File: src/rtl/chi_plane_worker.sv
// ---------------------------------------------------------------------------
// chi_plane_worker
//
// Worker instance of the revaluate (chi) stage. On a start request taken in
// IDLE it walks the 5x5 lane state held in an attached registered memory one
// plane (y) at a time: the five lanes of the plane are read into a row
// buffer, the chi nonlinearity
//     a'[x] = a[x] ^ (~a[x+1] & a[x+2])      (indices mod 5)
// is applied, and the five results are written back in place.
//
// Per plane: 5 READ + 1 LAST + 5 WRITE = 11 cycles; a job is 55 cycles.
//
// Ports
//   clk        : clock
//   rst        : asynchronous, active-high reset
//   start      : launch request, only looked at while IDLE
//   ready      : high while IDLE, low while a job is in flight
//   mem_addr   : lane address 5*y + x (0..24), 0 when no strobe is active
//   mem_rd     : read strobe (data returns on mem_rdata one cycle later)
//   mem_rdata  : read data from the registered state memory
//   mem_wr     : write strobe
//   mem_wdata  : write data, 0 when mem_wr is low
// ---------------------------------------------------------------------------
module chi_plane_worker #(
    parameter int W = 64
) (
    input  logic         clk,
    input  logic         rst,
    input  logic         start,
    output logic         ready,
    output logic [4:0]   mem_addr,
    output logic         mem_rd,
    input  logic [W-1:0] mem_rdata,
    output logic         mem_wr,
    output logic [W-1:0] mem_wdata
);

    // State encoding
    localparam logic [1:0] IDLE  = 2'd0;
    localparam logic [1:0] READ  = 2'd1;
    localparam logic [1:0] LAST  = 2'd2;
    localparam logic [1:0] WRITE = 2'd3;

    localparam logic [2:0] LANE_MAX = 3'd4;

    logic [1:0]   ps_reg;
    logic [1:0]   ps_next;
    logic [2:0]   x_reg;
    logic [2:0]   x_next;
    logic [2:0]   y_reg;
    logic [2:0]   y_next;

    // Row buffer: the five lanes of the plane currently being processed.
    logic [W-1:0] r_reg  [5];
    logic [W-1:0] r_next [5];

    // Per-lane capture enables and per-lane chi results.
    logic [4:0]   cap_en;
    logic [W-1:0] chi_lane [5];

    logic [4:0]   lane_addr;

    // -----------------------------------------------------------------------
    // Sequencing
    // -----------------------------------------------------------------------
    always_comb begin
        ps_next = ps_reg;
        x_next  = x_reg;
        y_next  = y_reg;
        case (ps_reg)
            IDLE: begin
                if (start) begin
                    ps_next = READ;
                    x_next  = 3'd0;
                    y_next  = 3'd0;
                end
            end
            READ: begin
                if (x_reg == LANE_MAX) begin
                    ps_next = LAST;
                    x_next  = 3'd0;
                end else begin
                    x_next = x_reg + 3'd1;
                end
            end
            LAST: begin
                // The last lane's read data arrives here; the write phase
                // only starts once the whole row is buffered, which is what
                // makes the in-place update safe.
                ps_next = WRITE;
            end
            WRITE: begin
                if (x_reg == LANE_MAX) begin
                    x_next = 3'd0;
                    if (y_reg == LANE_MAX) begin
                        ps_next = IDLE;
                        y_next  = 3'd0;
                    end else begin
                        ps_next = READ;
                        y_next  = y_reg + 3'd1;
                    end
                end else begin
                    x_next = x_reg + 3'd1;
                end
            end
            default: begin
                ps_next = IDLE;
                x_next  = 3'd0;
                y_next  = 3'd0;
            end
        endcase
    end

    always_ff @(posedge clk or posedge rst) begin
        if (rst) begin
            ps_reg <= IDLE;
            x_reg  <= 3'd0;
            y_reg  <= 3'd0;
        end else begin
            ps_reg <= ps_next;
            x_reg  <= x_next;
            y_reg  <= y_next;
        end
    end

    // -----------------------------------------------------------------------
    // Row buffer capture
    //
    // The memory is registered, so the lane addressed at READ x arrives one
    // cycle later: lane x-1 is captured while READ is at x (x >= 1), and
    // lane 4 is captured in LAST.
    // -----------------------------------------------------------------------
    genvar gi;
    generate
        for (gi = 0; gi < 5; gi++) begin : g_row
            if (gi < 4) begin : g_in_read
                assign cap_en[gi] = (ps_reg == READ) && (x_reg == 3'(gi + 1));
            end else begin : g_in_last
                assign cap_en[gi] = (ps_reg == LAST);
            end

            assign r_next[gi] = cap_en[gi] ? mem_rdata : r_reg[gi];

            // chi for lane gi; the mod-5 wrap is resolved at elaboration.
            assign chi_lane[gi] = r_reg[gi] ^ (~r_reg[(gi + 1) % 5] & r_reg[(gi + 2) % 5]);
        end
    endgenerate

    always_ff @(posedge clk or posedge rst) begin
        if (rst) begin
            for (int i = 0; i < 5; i++) begin
                r_reg[i] <= '0;
            end
        end else begin
            for (int i = 0; i < 5; i++) begin
                r_reg[i] <= r_next[i];
            end
        end
    end

    // -----------------------------------------------------------------------
    // Outputs (purely from state, counters and row buffer)
    // -----------------------------------------------------------------------
    // 5*y + x = 4*y + y + x, all within 5 bits (max 24).
    assign lane_addr = ({2'b00, y_reg} << 2) + {2'b00, y_reg} + {2'b00, x_reg};

    always_comb begin
        ready     = (ps_reg == IDLE);
        mem_rd    = (ps_reg == READ);
        mem_wr    = (ps_reg == WRITE);
        mem_addr  = 5'd0;
        mem_wdata = '0;
        if (mem_rd || mem_wr) begin
            mem_addr = lane_addr;
        end
        if (mem_wr) begin
            case (x_reg)
                3'd0:    mem_wdata = chi_lane[0];
                3'd1:    mem_wdata = chi_lane[1];
                3'd2:    mem_wdata = chi_lane[2];
                3'd3:    mem_wdata = chi_lane[3];
                3'd4:    mem_wdata = chi_lane[4];
                default: mem_wdata = '0;
            endcase
        end
    end

endmodule

File: config.mk
export PLATFORM = asap7
export DESIGN_NAME = chi_plane_worker
export DESIGN_NICKNAME = d
export VERILOG_FILES = /design/src/rtl/chi_plane_worker.sv
export SDC_FILE = /design/constraint.sdc
export NUM_CORES = 1
export LEC_CHECK = 0
export BUFFER_PORTS_ARGS = -buffer_cell BUFx2_ASAP7_75t_R
export CORE_MARGIN = 2
export CORE_UTILIZATION = 56
export CORNER = WC
export CTS_CLUSTER_SIZE = 30
export DETAILED_ROUTE_END_ITERATION = 6
export HOLD_SLACK_MARGIN = 8.0
export PLACE_DENSITY = 0.83
export SYNTH_ARGS = -nofsm -noshare
export SYNTH_HDL_FRONTEND = slang
export SYNTH_SLANG_ARGS = --single-unit
File: constraint.sdc
# times in ps, capacitances in fF
create_clock -name clk -period 1801 [get_ports clk]
set_clock_uncertainty 10 [all_clocks]
set_input_delay 360.2 -clock clk [delete_from_list [all_inputs] [get_ports clk]]
set_output_delay 360.2 -clock clk [all_outputs]
set_load 2 [all_outputs]
* Word-level counts from Yosys, hierarchy flattened
Cells that the tools add are included.
** Operators by class
- Equality and inequality tests :: 11
- Bitwise gates (word level) :: 15
- Reductions and logical operators :: 13
- Mux-type cells :: 14
- $add $sub $neg :: 4
** Operators by type and width (count)
- $and 64x64->64 :: 5
- $not 64->64 :: 5
- $pmux 64 s5 :: 1
- $xor 64x64->64 :: 5
- $mux 64 :: 1
- $mux 3 :: 4
- $pmux 3 s2 :: 2
- $add 5x3->5 :: 2
- $pmux 2 s4 :: 1
- $add 3x1->3 const B :: 2
- $eq 3x2->1 const B :: 2
- $eq 3x3->1 const B :: 2
- $mux 2 :: 3
- $reduce_and 3->1 :: 2
- $mux 5 :: 1
- $eq 2x2->1 const B :: 2
- $logic_and 1x1->1 :: 4
- $ne 2x1->1 const B :: 2
- $reduce_bool 2->1 :: 2
- $eq 3x1->1 const B :: 1
- $logic_not 3->1 :: 1
- $eq 2x1->1 const B :: 1
- $logic_not 2->1 :: 1
- $ne 2x2->1 const B :: 1
- 4 further kinds :: 4
** Storage, ports and cells
- Logic and storage cells :: 65
- Input port bits :: 67
- Flip-flop bits (word level) :: 328
- Output and inout port bits :: 72

* Depth between registers and ports, before layout
Gate-level depths: netlist of run 1.
- Word-level depth :: 5
- Mapped depth :: 7
- Depth with buffers taken out :: 6

* Worst setup path before layout of run 1
OpenSTA, ideal clock, no wires.
- Path type :: register -> output
- Start point :: reg x_reg[2]
- End point :: out mem_addr[3]
- Arrival time :: 457.9 ps
- Stages on the path, launching flop included :: 7
- Path buffers :: 0
- Path slack :: 972.9 ps
- Data required time :: 1430.8 ps
- Cell sequence :: DFFASRHQNx1 > FAx1 > INVx1 > AO21x1 > AO21x1 > XOR2x2 > AND2x2
** Between the ends
- Word-level cells in the longest chain between the ends :: 2
** Ends and longest elaborated chain
- from (decl) :: RTL line 48 : logic [2:0] x_reg;
- from (signal assigned) :: RTL line 121 : x_reg <= x_next;
- $add 5x3->5 :: RTL line 165 : assign lane_addr = ({2'b00, y_reg} << 2) + {2'b00, y_reg} + {2'b00, x_reg};
- $mux 5 :: RTL line 173 : if (mem_rd || mem_wr) begin
- to (decl) :: RTL line 31 : output logic [4:0] mem_addr,
No other way between the ends.

* Worst setup path in the final report of run 1
- Start point :: reg x_reg[1]
- End point :: out mem_wdata[5]
** Between the ends
- Word-level cells in the longest chain between the ends :: 3
- Elaborated cells between the ends (all ways) :: 7
- Those cells by class :: eq/ne (4); mux (2); reduce/logical (1)
** Ends and longest elaborated chain
- $eq 3x3->1, or another cell as far along :: RTL line 177 : case (x_reg)
- $pmux 64 s5 (*) :: RTL line 177
- $mux 64 (*) :: RTL line 176 : if (mem_wr) begin
- to (decl) :: RTL line 35 : output logic [W-1:0] mem_wdata
Mark *: on every way between the ends. The rest lies on a longest branch, timed or not.

==> results.py, run 1 <==
metrics = {
    "global_route": {
        "grt-ovfl-total": 0,
        "grt_max_degree": 92,
        "track_usage_pct": 11.4,
        "grt_pass1_vias": 22300,
        "grt_pass1_wl_um": 11600,
    },
    "power_and_ir_drop": {
        "p_per_area_nw_per_um2": 1060,
        "p_comb_share_pct": 20.0,
        "p_int_uw": 253,
        "p_seq_share_pct": 42.9,
        "peakVddDrop_v": 0.000502,
        "p_switching_uw": 103,
        "p_leak_uw": 3.19,
        "p_total_uw": 359,
        "switching_share_pct": 28.8,
        "power.share.clock_pct": 37.2,
    },
    "routing": {
        "num_vias": 24800,
        "drc_errors": 0,
        "wire_per_inst_um": 2.51,
        "vias_per_cell": 8.37,
        "drt-total-wl_um": 7440,
        "postRouteAntennaNets": 0,
        "drt_iter0_markers": 823,
        "first_pass_iters": 4,
    },
    "timing": {
        "setup_tns_ps": 0,
        "setup_ws_ps": 629,
        "rsz0062_at_grt": "false",
        "min_period_ps": 1172,
        "finalSetupViolCount": 0,
        "tightest_slew_ps": 318,
        "hold_viol": 0,
        "final_max_slew_viol_count": 0,
        "slew-limit-headroom_pct": 0.718,
        "fmax_mhz": 853,
        "period_share_pct": 65.1,
    },
    "clocking": {
        "root_buffer": "BUFx8",
        "clk_latency_ps": 129,
        "cts_hold_buf": 0,
        "cts_sinks": 328,
        "cts_resized": 0,
        "post_cts.repair.setup_buffers": 0,
        "cts_max_path_buffers": 3,
        "cts_buffers": 20,
        "cts_tree": "done",
        "clkTransAtPathRegs_ps": 23,
        "htreeDepth": 1,
    },
    "setup_path": {
        "crit_fanout": 27,
        "critical-path-top-delay-family": "buffers and inverters",
        "crit_top_cell": "BUFx2",
        "cp_slowest_stage_delay_ps": 147,
        "crit_arrival_ps": 802,
        "path_class": "reg -> out",
        "cp_slowest_cell": "DFFASRHQNx1",
        "cp.required_ps": 1431,
        "critPathCaptureType": "output port",
        "cp-start-kind": "flop",
        "path_buf_inv": 3,
        "path_cells": "INVx1 > AND3x1 > BUFx2 > AO33x2 > OA21x2 > BUFx2",
    },
    "finish": {
        "n_fill_cell": 2721,
        "synthToLayoutAreaGrowth_pct": 9.42,
        "drive_above_1_share_pct": 31.3,
        "largest_register_ff_count": 320,
        "final_nets": 2843,
        "antennaDiodeCount": 0,
    },
    "placed_design": {
        "dpl.hpwl_um": 4650,
        "place_congestion": 0.596,
        "post-place-ws_ps": 775,
        "portBuffers": 138,
    },
    "floorplanning": {
        "start_util_pct": 56.9,
        "die_width_um": 27.5,
        "io_pins": 139,
        "die_area_um2": 757,
        "rows": 86,
        "coreArea_um2": 544,
        "chipHeight_um": 27.5,
    },
    "synthesis": {
        "ys_ff_latch": 328,
        "synth_cells": 2391,
        "synth_cell_types": 33,
        "yosys_warnings": 1,
        "ys_seq_area_share_pct": 40.2,
        "synth.avg_cell_area_um2": 0.129,
        "synth_area_um2": 309,
    },
    "flow_run": {
        "maxCapViolCount": 0,
    },
    "status": {
        "status": "finished clean",
    },
    "min_path": {
        "hold_class": "reg -> reg",
    },
}
-- worst paths after layout --
path	startpoint	to	slack (ps)	cells after the start
worst max-delay path	x_reg[1]	mem_wdata[5]	629	6
worst min-delay path	r_reg[313]	r_reg[313]	109	2
worst max register to register	x_reg[2]	r_reg[114]	939	6
worst min register to register	r_reg[313]	r_reg[313]	109	2
max in group asynchronous	rst	r_reg[118]	1115	4
min in group asynchronous	rst	r_reg[233]	271	2
-- layout make-up --
class	count	area [um2]	share of cell area [%]
tie	328	14.3	4.24
tap	172	5.02	1.48
timing repair buffer	166	12.6	3.72
inverter	331	14.6	4.31
clock buffer	31	7.99	2.36
sequential	328	124	36.7
clock inverter	5	0.408	0.121
multi-input combinational	1600	159	47.1
-- Yosys cell counts, drive strengths merged --
cell type,number,area [um2]
NOR2,5,0.437
AND4,2,0.204
AND3,8,0.816
AO21,455,39.8
INV,331,14.5
OR5,3,0.350
AO32,1,0.117
BUF,131,11.2
OR3,259,22.7
OAI22,1,0.146
DFFASRHQN,328,124
AO33,128,18.7
AOI21,2,0.233
XOR2,3,0.481
AOI22,1,0.146
OR2,1,0.0875
TIEHI,1,0.0437
XNOR2,70,11.2
AO22,1,0.131
OA211,3,0.350
OA31,1,0.219
MAJ,1,0.131
AND2,72,6.30
OA21,387,39.5
NAND2,195,17.1
FA,1,0.204
-- through the flow --
| stage | utilization [%] | instances | hold slack (ps) | area [um2] |
|---|---|---|---|---|
| floorplan | - | 2718 | 103 | 324 |
| global placement | 60.7 | 2925 | 108 | 330 |
| detailed placement | 60.7 | 2925 | 108 | 330 |
| CTS | 62.2 | 2961 | 109 | 339 |
| global route | 62.2 | 2961 | 112 | 339 |
| finish | 62.2 | 2961 | 109 | 339 |
-- power groups by stage --
stage | registers (uW) | logic (uW) | clock network, uW
floorplan | 156 | 58.5 | 0
global placement | 156 | 69.6 | 0
detailed placement | 156 | 71.0 | 0
CTS | 154 | 71.3 | 134
global route | 155 | 75.2 | 140
finish | 154 | 71.7 | 134
-- logic make-up after synthesis --
family          after synthesis  share of synthesized area [%]
other cells                   1                         0.0141
compound gates              980                           32.1
buf+inv                     462                           8.33
xor+xnor                     73                           3.78
fa+ha+maj                     2                          0.108
flops                       328                           40.2
simple gates                545                           15.5
-- cell usage in the layout (no fill, tap or decap), types with 2 or more instances in the layout --
| master | instances |
|---|---|
| AO21x1 | 455 |
| AND3x1 | 7 |
| AOI21x1 | 2 |
| BUFx2 | 154 |
| BUFx6f | 3 |
| BUFx10 | 5 |
| OR5x1 | 3 |
| AND2x2 | 72 |
| BUFx5 | 4 |
| XNOR2x2 | 70 |
| BUFx3 | 7 |
| OA21x2 | 387 |
| OA211x2 | 3 |
| AO33x2 | 128 |
| INVx1 | 328 |
| OR3x1 | 259 |
| BUFx8 | 6 |
| NAND2x1 | 194 |
| BUFx16f | 18 |
| XOR2x2 | 3 |
| INVx3 | 4 |
| AND4x1 | 2 |
| NOR2x1 | 5 |
| TIEHIx1 | 328 |
| DFFASRHQNx1 | 328 |
-- worst reg2reg max path: cells and delay by family, from the launching register on --
kind                   cells  stage delay, ps
buffers and inverters      3             307
and+or+nand+nor            2             284
DFF                        1             135
AOI/OAI and AO/OA          1              89
-- per-layer routing --
layer | global-route usage, % | up-vias | share of wire, % | routed length [um]
M6 | 0 | 4 | 0.013 | 1
M4 | 2.10 | 280 | 14 | 1050
M7 | 0.0954 | - | 0.094 | 7
M5 | 2.78 | 4 | 4.0 | 297
M2 | 25.3 | 13500 | 31 | 2270
M3 | 24.7 | 2129 | 51 | 3810
M1 | - | 8814 | - | -
No activity file was read; power rests on OpenSTA's default activity.
==> run 2: changes to the inputs <==
--- a/config.mk
+++ b/config.mk
@@ -7,12 +7,12 @@
 export LEC_CHECK = 0
 export BUFFER_PORTS_ARGS = -buffer_cell BUFx2_ASAP7_75t_R
 export CORE_MARGIN = 2
-export CORE_UTILIZATION = 56
+export CORE_UTILIZATION = 62
 export CORNER = WC
 export CTS_CLUSTER_SIZE = 30
 export DETAILED_ROUTE_END_ITERATION = 6
 export HOLD_SLACK_MARGIN = 8.0
-export PLACE_DENSITY = 0.83
+export PLACE_DENSITY = 0.87
 export SYNTH_ARGS = -nofsm -noshare
 export SYNTH_HDL_FRONTEND = slang
 export SYNTH_SLANG_ARGS = --single-unit
==> constraint.sdc (replaced) <==
# times in ps, capacitances in fF
create_clock -name clk -period 1169 [get_ports clk]
set_clock_uncertainty 10 [all_clocks]
set_input_delay 233.8 -clock clk [delete_from_list [all_inputs] [get_ports clk]]
set_output_delay 233.8 -clock clk [all_outputs]
set_load 2 [all_outputs]
==> run 2 against run 1 <==
Net effect: register-to-register slack worse by 510 ps; wire length fell by 0.77%; die area shrank 8.3%; sequential power up 54%; setup slack got worse by 470 ps; critical path type unchanged; critical endpoint is now mem_wdata[28]; largest cell class unchanged.
==> results.py, run 2 (synthesis gave the netlist of run 1 again) <==
metrics = {
    "placed_design": {
        "placedCellCount": 2917,
        "post-place-ws_ps": 325,
        "portBuffers": 138,
        "place_congestion": 0.597,
        "dpl.hpwl_um": 4700,
    },
    "timing": {
        "tightest_slew_ps": 271,
        "fmax_mhz": 993,
        "slew-limit-headroom_pct": 15.2,
        "finalSetupViolCount": 0,
        "min_period_ps": 1007,
        "final_max_slew_viol_count": 0,
        "period_share_pct": 86.2,
        "setup_ws_ps": 162,
        "hold_viol": 0,
        "rsz0062_at_grt": "false",
        "setup_tns_ps": 0,
    },
    "finish": {
        "fin_cells": 2953,
        "final_nets": 2843,
        "synthToLayoutAreaGrowth_pct": 9.41,
        "final_cell_mix": "AO21x1 (455), OA21x2 (387), INVx1 (328), DFFASRHQNx1 (328), TIEHIx1 (328)",
        "final_common_cell": "AO21x1",
        "largest_register_ff_count": 320,
        "antennaDiodeCount": 0,
        "postLayoutCoreUtil_pct": 68.7,
        "drive_above_1_share_pct": 31.3,
    },
    "routing": {
        "postRouteAntennaNets": 0,
        "drc_errors": 0,
        "vias_per_cell": 8.38,
        "first_pass_iters": 6,
        "drt-total-wl_um": 7390,
        "num_vias": 24700,
        "wire_per_inst_um": 2.50,
        "drt_iter0_markers": 703,
    },
    "global_route": {
        "track_usage_pct": 12.2,
        "grt_max_degree": 87,
        "grt-ovfl-total": 0,
        "grt_pass1_wl_um": 11500,
        "grt_pass1_vias": 22100,
    },
    "floorplanning": {
        "die_width_um": 26.3,
        "die_area_um2": 694,
        "chipHeight_um": 26.3,
        "coreArea_um2": 493,
        "io_pins": 139,
        "start_util_pct": 62.8,
        "rows": 82,
    },
    "clocking": {
        "htreeDepth": 1,
        "cts_hold_buf": 0,
        "clk_latency_ps": 130,
        "cts_max_path_buffers": 3,
        "post_cts.repair.setup_buffers": 0,
        "root_buffer": "BUFx8",
        "clkTransAtPathRegs_ps": 24,
        "cts_resized": 0,
        "cts_buffers": 20,
        "cts_sinks": 328,
        "cts_tree": "done",
    },
    "status": {
        "status": "finished clean",
    },
    "power_and_ir_drop": {
        "p_seq_share_pct": 43.2,
        "p_leak_uw": 3.19,
        "power.share.clock_pct": 36.8,
        "p_switching_uw": 159,
        "peakVddDrop_v": 0.00104,
        "switching_share_pct": 29.1,
        "p_comb_share_pct": 20.0,
        "p_total_uw": 548,
        "p_int_uw": 385,
        "p_per_area_nw_per_um2": 1620,
    },
    "setup_path": {
        "critical-path-top-delay-family": "buffers and inverters",
        "path_cells": "INVx2 > AND3x4 > BUFx6f > AO33x2 > AO21x1 > OA21x2 > BUFx2",
        "path_buf_inv": 3,
        "critPathCaptureType": "output port",
        "path_class": "reg -> out",
        "cp_slowest_stage_delay_ps": 135,
        "cp-start-kind": "flop",
        "reg2reg_depth": 5,
        "cp_slowest_cell": "DFFASRHQNx1",
        "worstSetupPathDepth": 7,
        "crit_arrival_ps": 763,
        "crit_fanout": 79,
        "cp.required_ps": 925,
    },
    "flow_run": {
        "maxCapViolCount": 0,
    },
    "min_path": {
        "whs_path_depth": 2,
        "hold_class": "reg -> reg",
    },
}
-- run 2: routing by layer --
| metal | routed length (um) | track usage (%) | part of all wire [%] | up-vias |
|---|---|---|---|---|
| M5 | 200 | 2.03 | 2.7 | 4 |
| M2 | 2170 | 27.5 | 29 | 13400 |
| M7 | 0 | 0 | 0 | - |
| M3 | 3810 | 26.7 | 52 | 2325 |
| M1 | - | - | - | 8814 |
| M4 | 1190 | 3.21 | 16 | 210 |
| M6 | 3 | 0 | 0.041 | 0 |
-- run 2: final cells by class --
cell class                      count  area (um2)
Multi-Input combinational cell   1600         159
Fill cell                        2401         154
Sequential cell                   328         124
Inverter                          331        14.6
Tie cell                          328        14.3
Timing Repair Buffer              166        12.8
Clock buffer                       30        7.65
Tap cell                          164        4.78
Clock inverter                      6       0.773
-- run 2: worst paths after layout --
kind / slack, ps / from / end
max reg2reg: 431 / x_reg[2] / r_reg[73]
max: 162 / x_reg[2] / mem_wdata[28]
min reg2reg: 110 / r_reg[142] / r_reg[142]
min in group asynchronous: 136 / rst / r_reg[35]
max in group asynchronous: 756 / rst / r_reg[9]
min: 110 / r_reg[142] / r_reg[142]
-- run 2: worst register-to-register path: stages (launching register included) --
cell	delay, ps
DFFASRHQNx1	135
INVx2	45
AND3x4	129
NAND2x2	190
BUFx5	133
OA21x2	58
-- run 2: through the flow --
step           cell area, um2  hold slack (ps)
3_5_place_dp              330              109
3_3_place_gp              330              108
5_1_grt                   339              113
6_report                  339              110
4_1_cts                   339              109
2_1_floorplan             324              103
-- run 2: power by group through the flow --
stage / Sequential [uW] / Combinational (uW) / Clock, uW
floorplan: 240 / 88.9 / 0
global placement: 240 / 106 / 0
detailed placement: 240 / 108 / 0
CTS: 237 / 109 / 202
global route: 238 / 115 / 210
finish: 237 / 109 / 201
==> run 3: changes to the inputs <==
--- a/config.mk
+++ b/config.mk
@@ -7,12 +7,15 @@
 export LEC_CHECK = 0
 export BUFFER_PORTS_ARGS = -buffer_cell BUFx2_ASAP7_75t_R
 export CORE_MARGIN = 2
-export CORE_UTILIZATION = 62
+export CORE_UTILIZATION = 63
 export CORNER = WC
+export CTS_BUF_LIST = BUFx4_ASAP7_75t_R BUFx8_ASAP7_75t_R
 export CTS_CLUSTER_SIZE = 30
 export DETAILED_ROUTE_END_ITERATION = 6
 export HOLD_SLACK_MARGIN = 8.0
-export PLACE_DENSITY = 0.87
+export PLACE_DENSITY = 0.88
+export RECOVER_POWER = 100
+export SKIP_LAST_GASP = 1
 export SYNTH_ARGS = -nofsm -noshare
 export SYNTH_HDL_FRONTEND = slang
 export SYNTH_SLANG_ARGS = --single-unit
==> run 3 against run 2 <==
Net effect: the run now ends with max-capacitance violations, max-slew violations unresolved; setup slack lost 56 ps; combinational power about the same; sequential cell count unchanged; largest cell class unchanged.
==> results.py, run 3 (synthesis gave the netlist of run 1 again) <==
metrics = {
    "status": {
        "status": "finished, violations left",
        "violations": "max-capacitance violations, max-slew violations",
    },
    "clocking": {
        "cts_hold_buf": 0,
        "post_cts.repair.setup_buffers": 0,
        "root_buffer": "BUFx8",
        "cts_resized": 0,
        "cts_buffers": 41,
        "clkTransAtPathRegs_ps": 21,
        "cts_max_path_buffers": 3,
        "cts_sinks": 328,
        "clk_latency_ps": 121,
        "htreeDepth": 2,
        "cts_tree": "done",
    },
    "routing": {
        "drt-m2-wl_um": 2090,
        "wl_m4_um": 1170,
        "num_vias": 24900,
        "wl_m3_um": 3780,
        "postRouteAntennaNets": 0,
        "vias_per_cell": 8.34,
        "drc_errors": 0,
        "drt-total-wl_um": 7320,
        "first_pass_iters": 4,
        "drt_iter0_markers": 759,
        "wire_per_inst_um": 2.45,
    },
    "setup_path": {
        "critPathCaptureType": "asynchronous set/reset pin",
        "path_cells": "BUFx2 > INVx1 > BUFx3",
        "cp.required_ps": 1306,
        "crit_path_start": "rst",
        "cp-start-kind": "input pin",
        "cp_slowest_cell": "INVx1",
        "r2r_slack_ps": 109,
        "critical-path-top-delay-family": "buffers and inverters",
        "crit_fanout": 94,
        "crit_arrival_ps": 1200,
        "path_buf_inv": 3,
        "path_class": "in -> async",
        "r2r_start": "ps_reg[1]",
        "cp_slowest_stage_delay_ps": 527,
    },
    "floorplanning": {
        "start_util_pct": 64.1,
        "rows": 81,
        "coreArea_um2": 483,
        "chipHeight_um": 26.2,
        "die_width_um": 26.2,
        "io_pins": 139,
        "die_area_um2": 685,
    },
    "power_and_ir_drop": {
        "p_leak_uw": 3.20,
        "p_per_area_nw_per_um2": 1700,
        "peakVddDrop_v": 0.00119,
    },
    "global_route": {
        "grt-ovfl-total": 0,
        "grt_pass1_wl_um": 11300,
        "track_usage_pct": 12.5,
        "grt_max_degree": 95,
        "grt_pass1_vias": 22300,
    },
    "timing": {
        "tightest_slew_ps": 1282,
        "rsz0062_at_grt": "false",
        "slew-limit-headroom_pct": -301,
        "finalSetupViolCount": 0,
        "fmax_mhz": 941,
        "period_share_pct": 90.9,
        "hold_viol": 0,
        "fin_hold_ws_ps": 110,
        "setup_tns_ps": 0,
        "min_period_ps": 1063,
        "final_max_slew_viol_count": 591,
    },
    "placed_design": {
        "portBuffers": 138,
        "dpl.hpwl_um": 4550,
        "place_congestion": 0.576,
    },
    "min_path": {
        "hp-start": "r_reg[147]",
        "hold_class": "reg -> reg",
    },
    "finish": {
        "drive_above_1_share_pct": 32.0,
        "antennaDiodeCount": 0,
        "largest_register_ff_count": 320,
        "final_nets": 2864,
        "final_cell_mix": "AO21x1 (455), OA21x2 (387), INVx1 (331)",
        "synthToLayoutAreaGrowth_pct": 10.0,
        "final_common_cell": "AO21x1",
    },
    "flow_run": {
        "maxCapViolCount": 1,
    },
}
[run 3: changes by cell type in the layout (fill, tap and decap cells not counted), sizes merged]
cell	delta
CKINVDC	-1
BUF	+36
INV	-2
[run 3: routing by layer]
metal | track usage [%] | share of wire [%]
M7 | 0.0247 | 0
M2 | 27.3 | 29
M3 | 27.3 | 52
M4 | 3.35 | 16
M6 | 0 | 0
M5 | 3.03 | 3.8
[run 3: final timing paths]
| path | depth (start not counted) | to |
|---|---|---|
| max | 3 | r_reg[78] |
| min in group asynchronous | 2 | r_reg[97] |
| min reg2reg | 2 | r_reg[147] |
| min | 2 | r_reg[147] |
| max in group clk | 7 | mem_wdata[21] |
| max reg2reg | 4 | r_reg[212] |
[run 3: area by class of cell]
cell class              count  area [um2]
multi-input cells        1600         159
fillers                  2394         143
flip-flops and latches    328         124
inverters                 331        14.5
tie cells                 328        14.3
repair buffers            166        12.3
clock buffers              66        10.7
well taps                 162        4.72
clock inverters             3       0.190
[run 3: power breakdown]
group	switching, uW	leakage [uW]	internal [uW]	total, uW
Sequential	17.7	0.821	219	237
Clock	92.5	0.202	137	230
Combinational	49.1	2.18	58.4	110
[run 3: worst reg2reg max path: cells and delay by family, from the launching register on]
| family | cells | stage delay [ps] |
|---|---|---|
| AND/OR/NAND/NOR | 1 | 146 |
| buffers and inverters | 2 | 594 |
| AO/OA/AOI/OAI | 1 | 141 |
| flip-flops | 1 | 132 |
[run 3: through the flow]
| stage | util [%] | instances | setup WS (ps) | power, uW | area [um2] |
|---|---|---|---|---|---|
| floorplan | - | 2718 | 138 | 329 | 324 |
| global placement | 68.3 | 2915 | 306 | 346 | 330 |
| detailed placement | 68.3 | 2915 | 302 | 349 | 330 |
| CTS | 70.6 | 2984 | 166 | 575 | 341 |
| global route | 70.5 | 2984 | 81.8 | 593 | 340 |
| finish | 70.5 | 2984 | 106 | 577 | 340 |
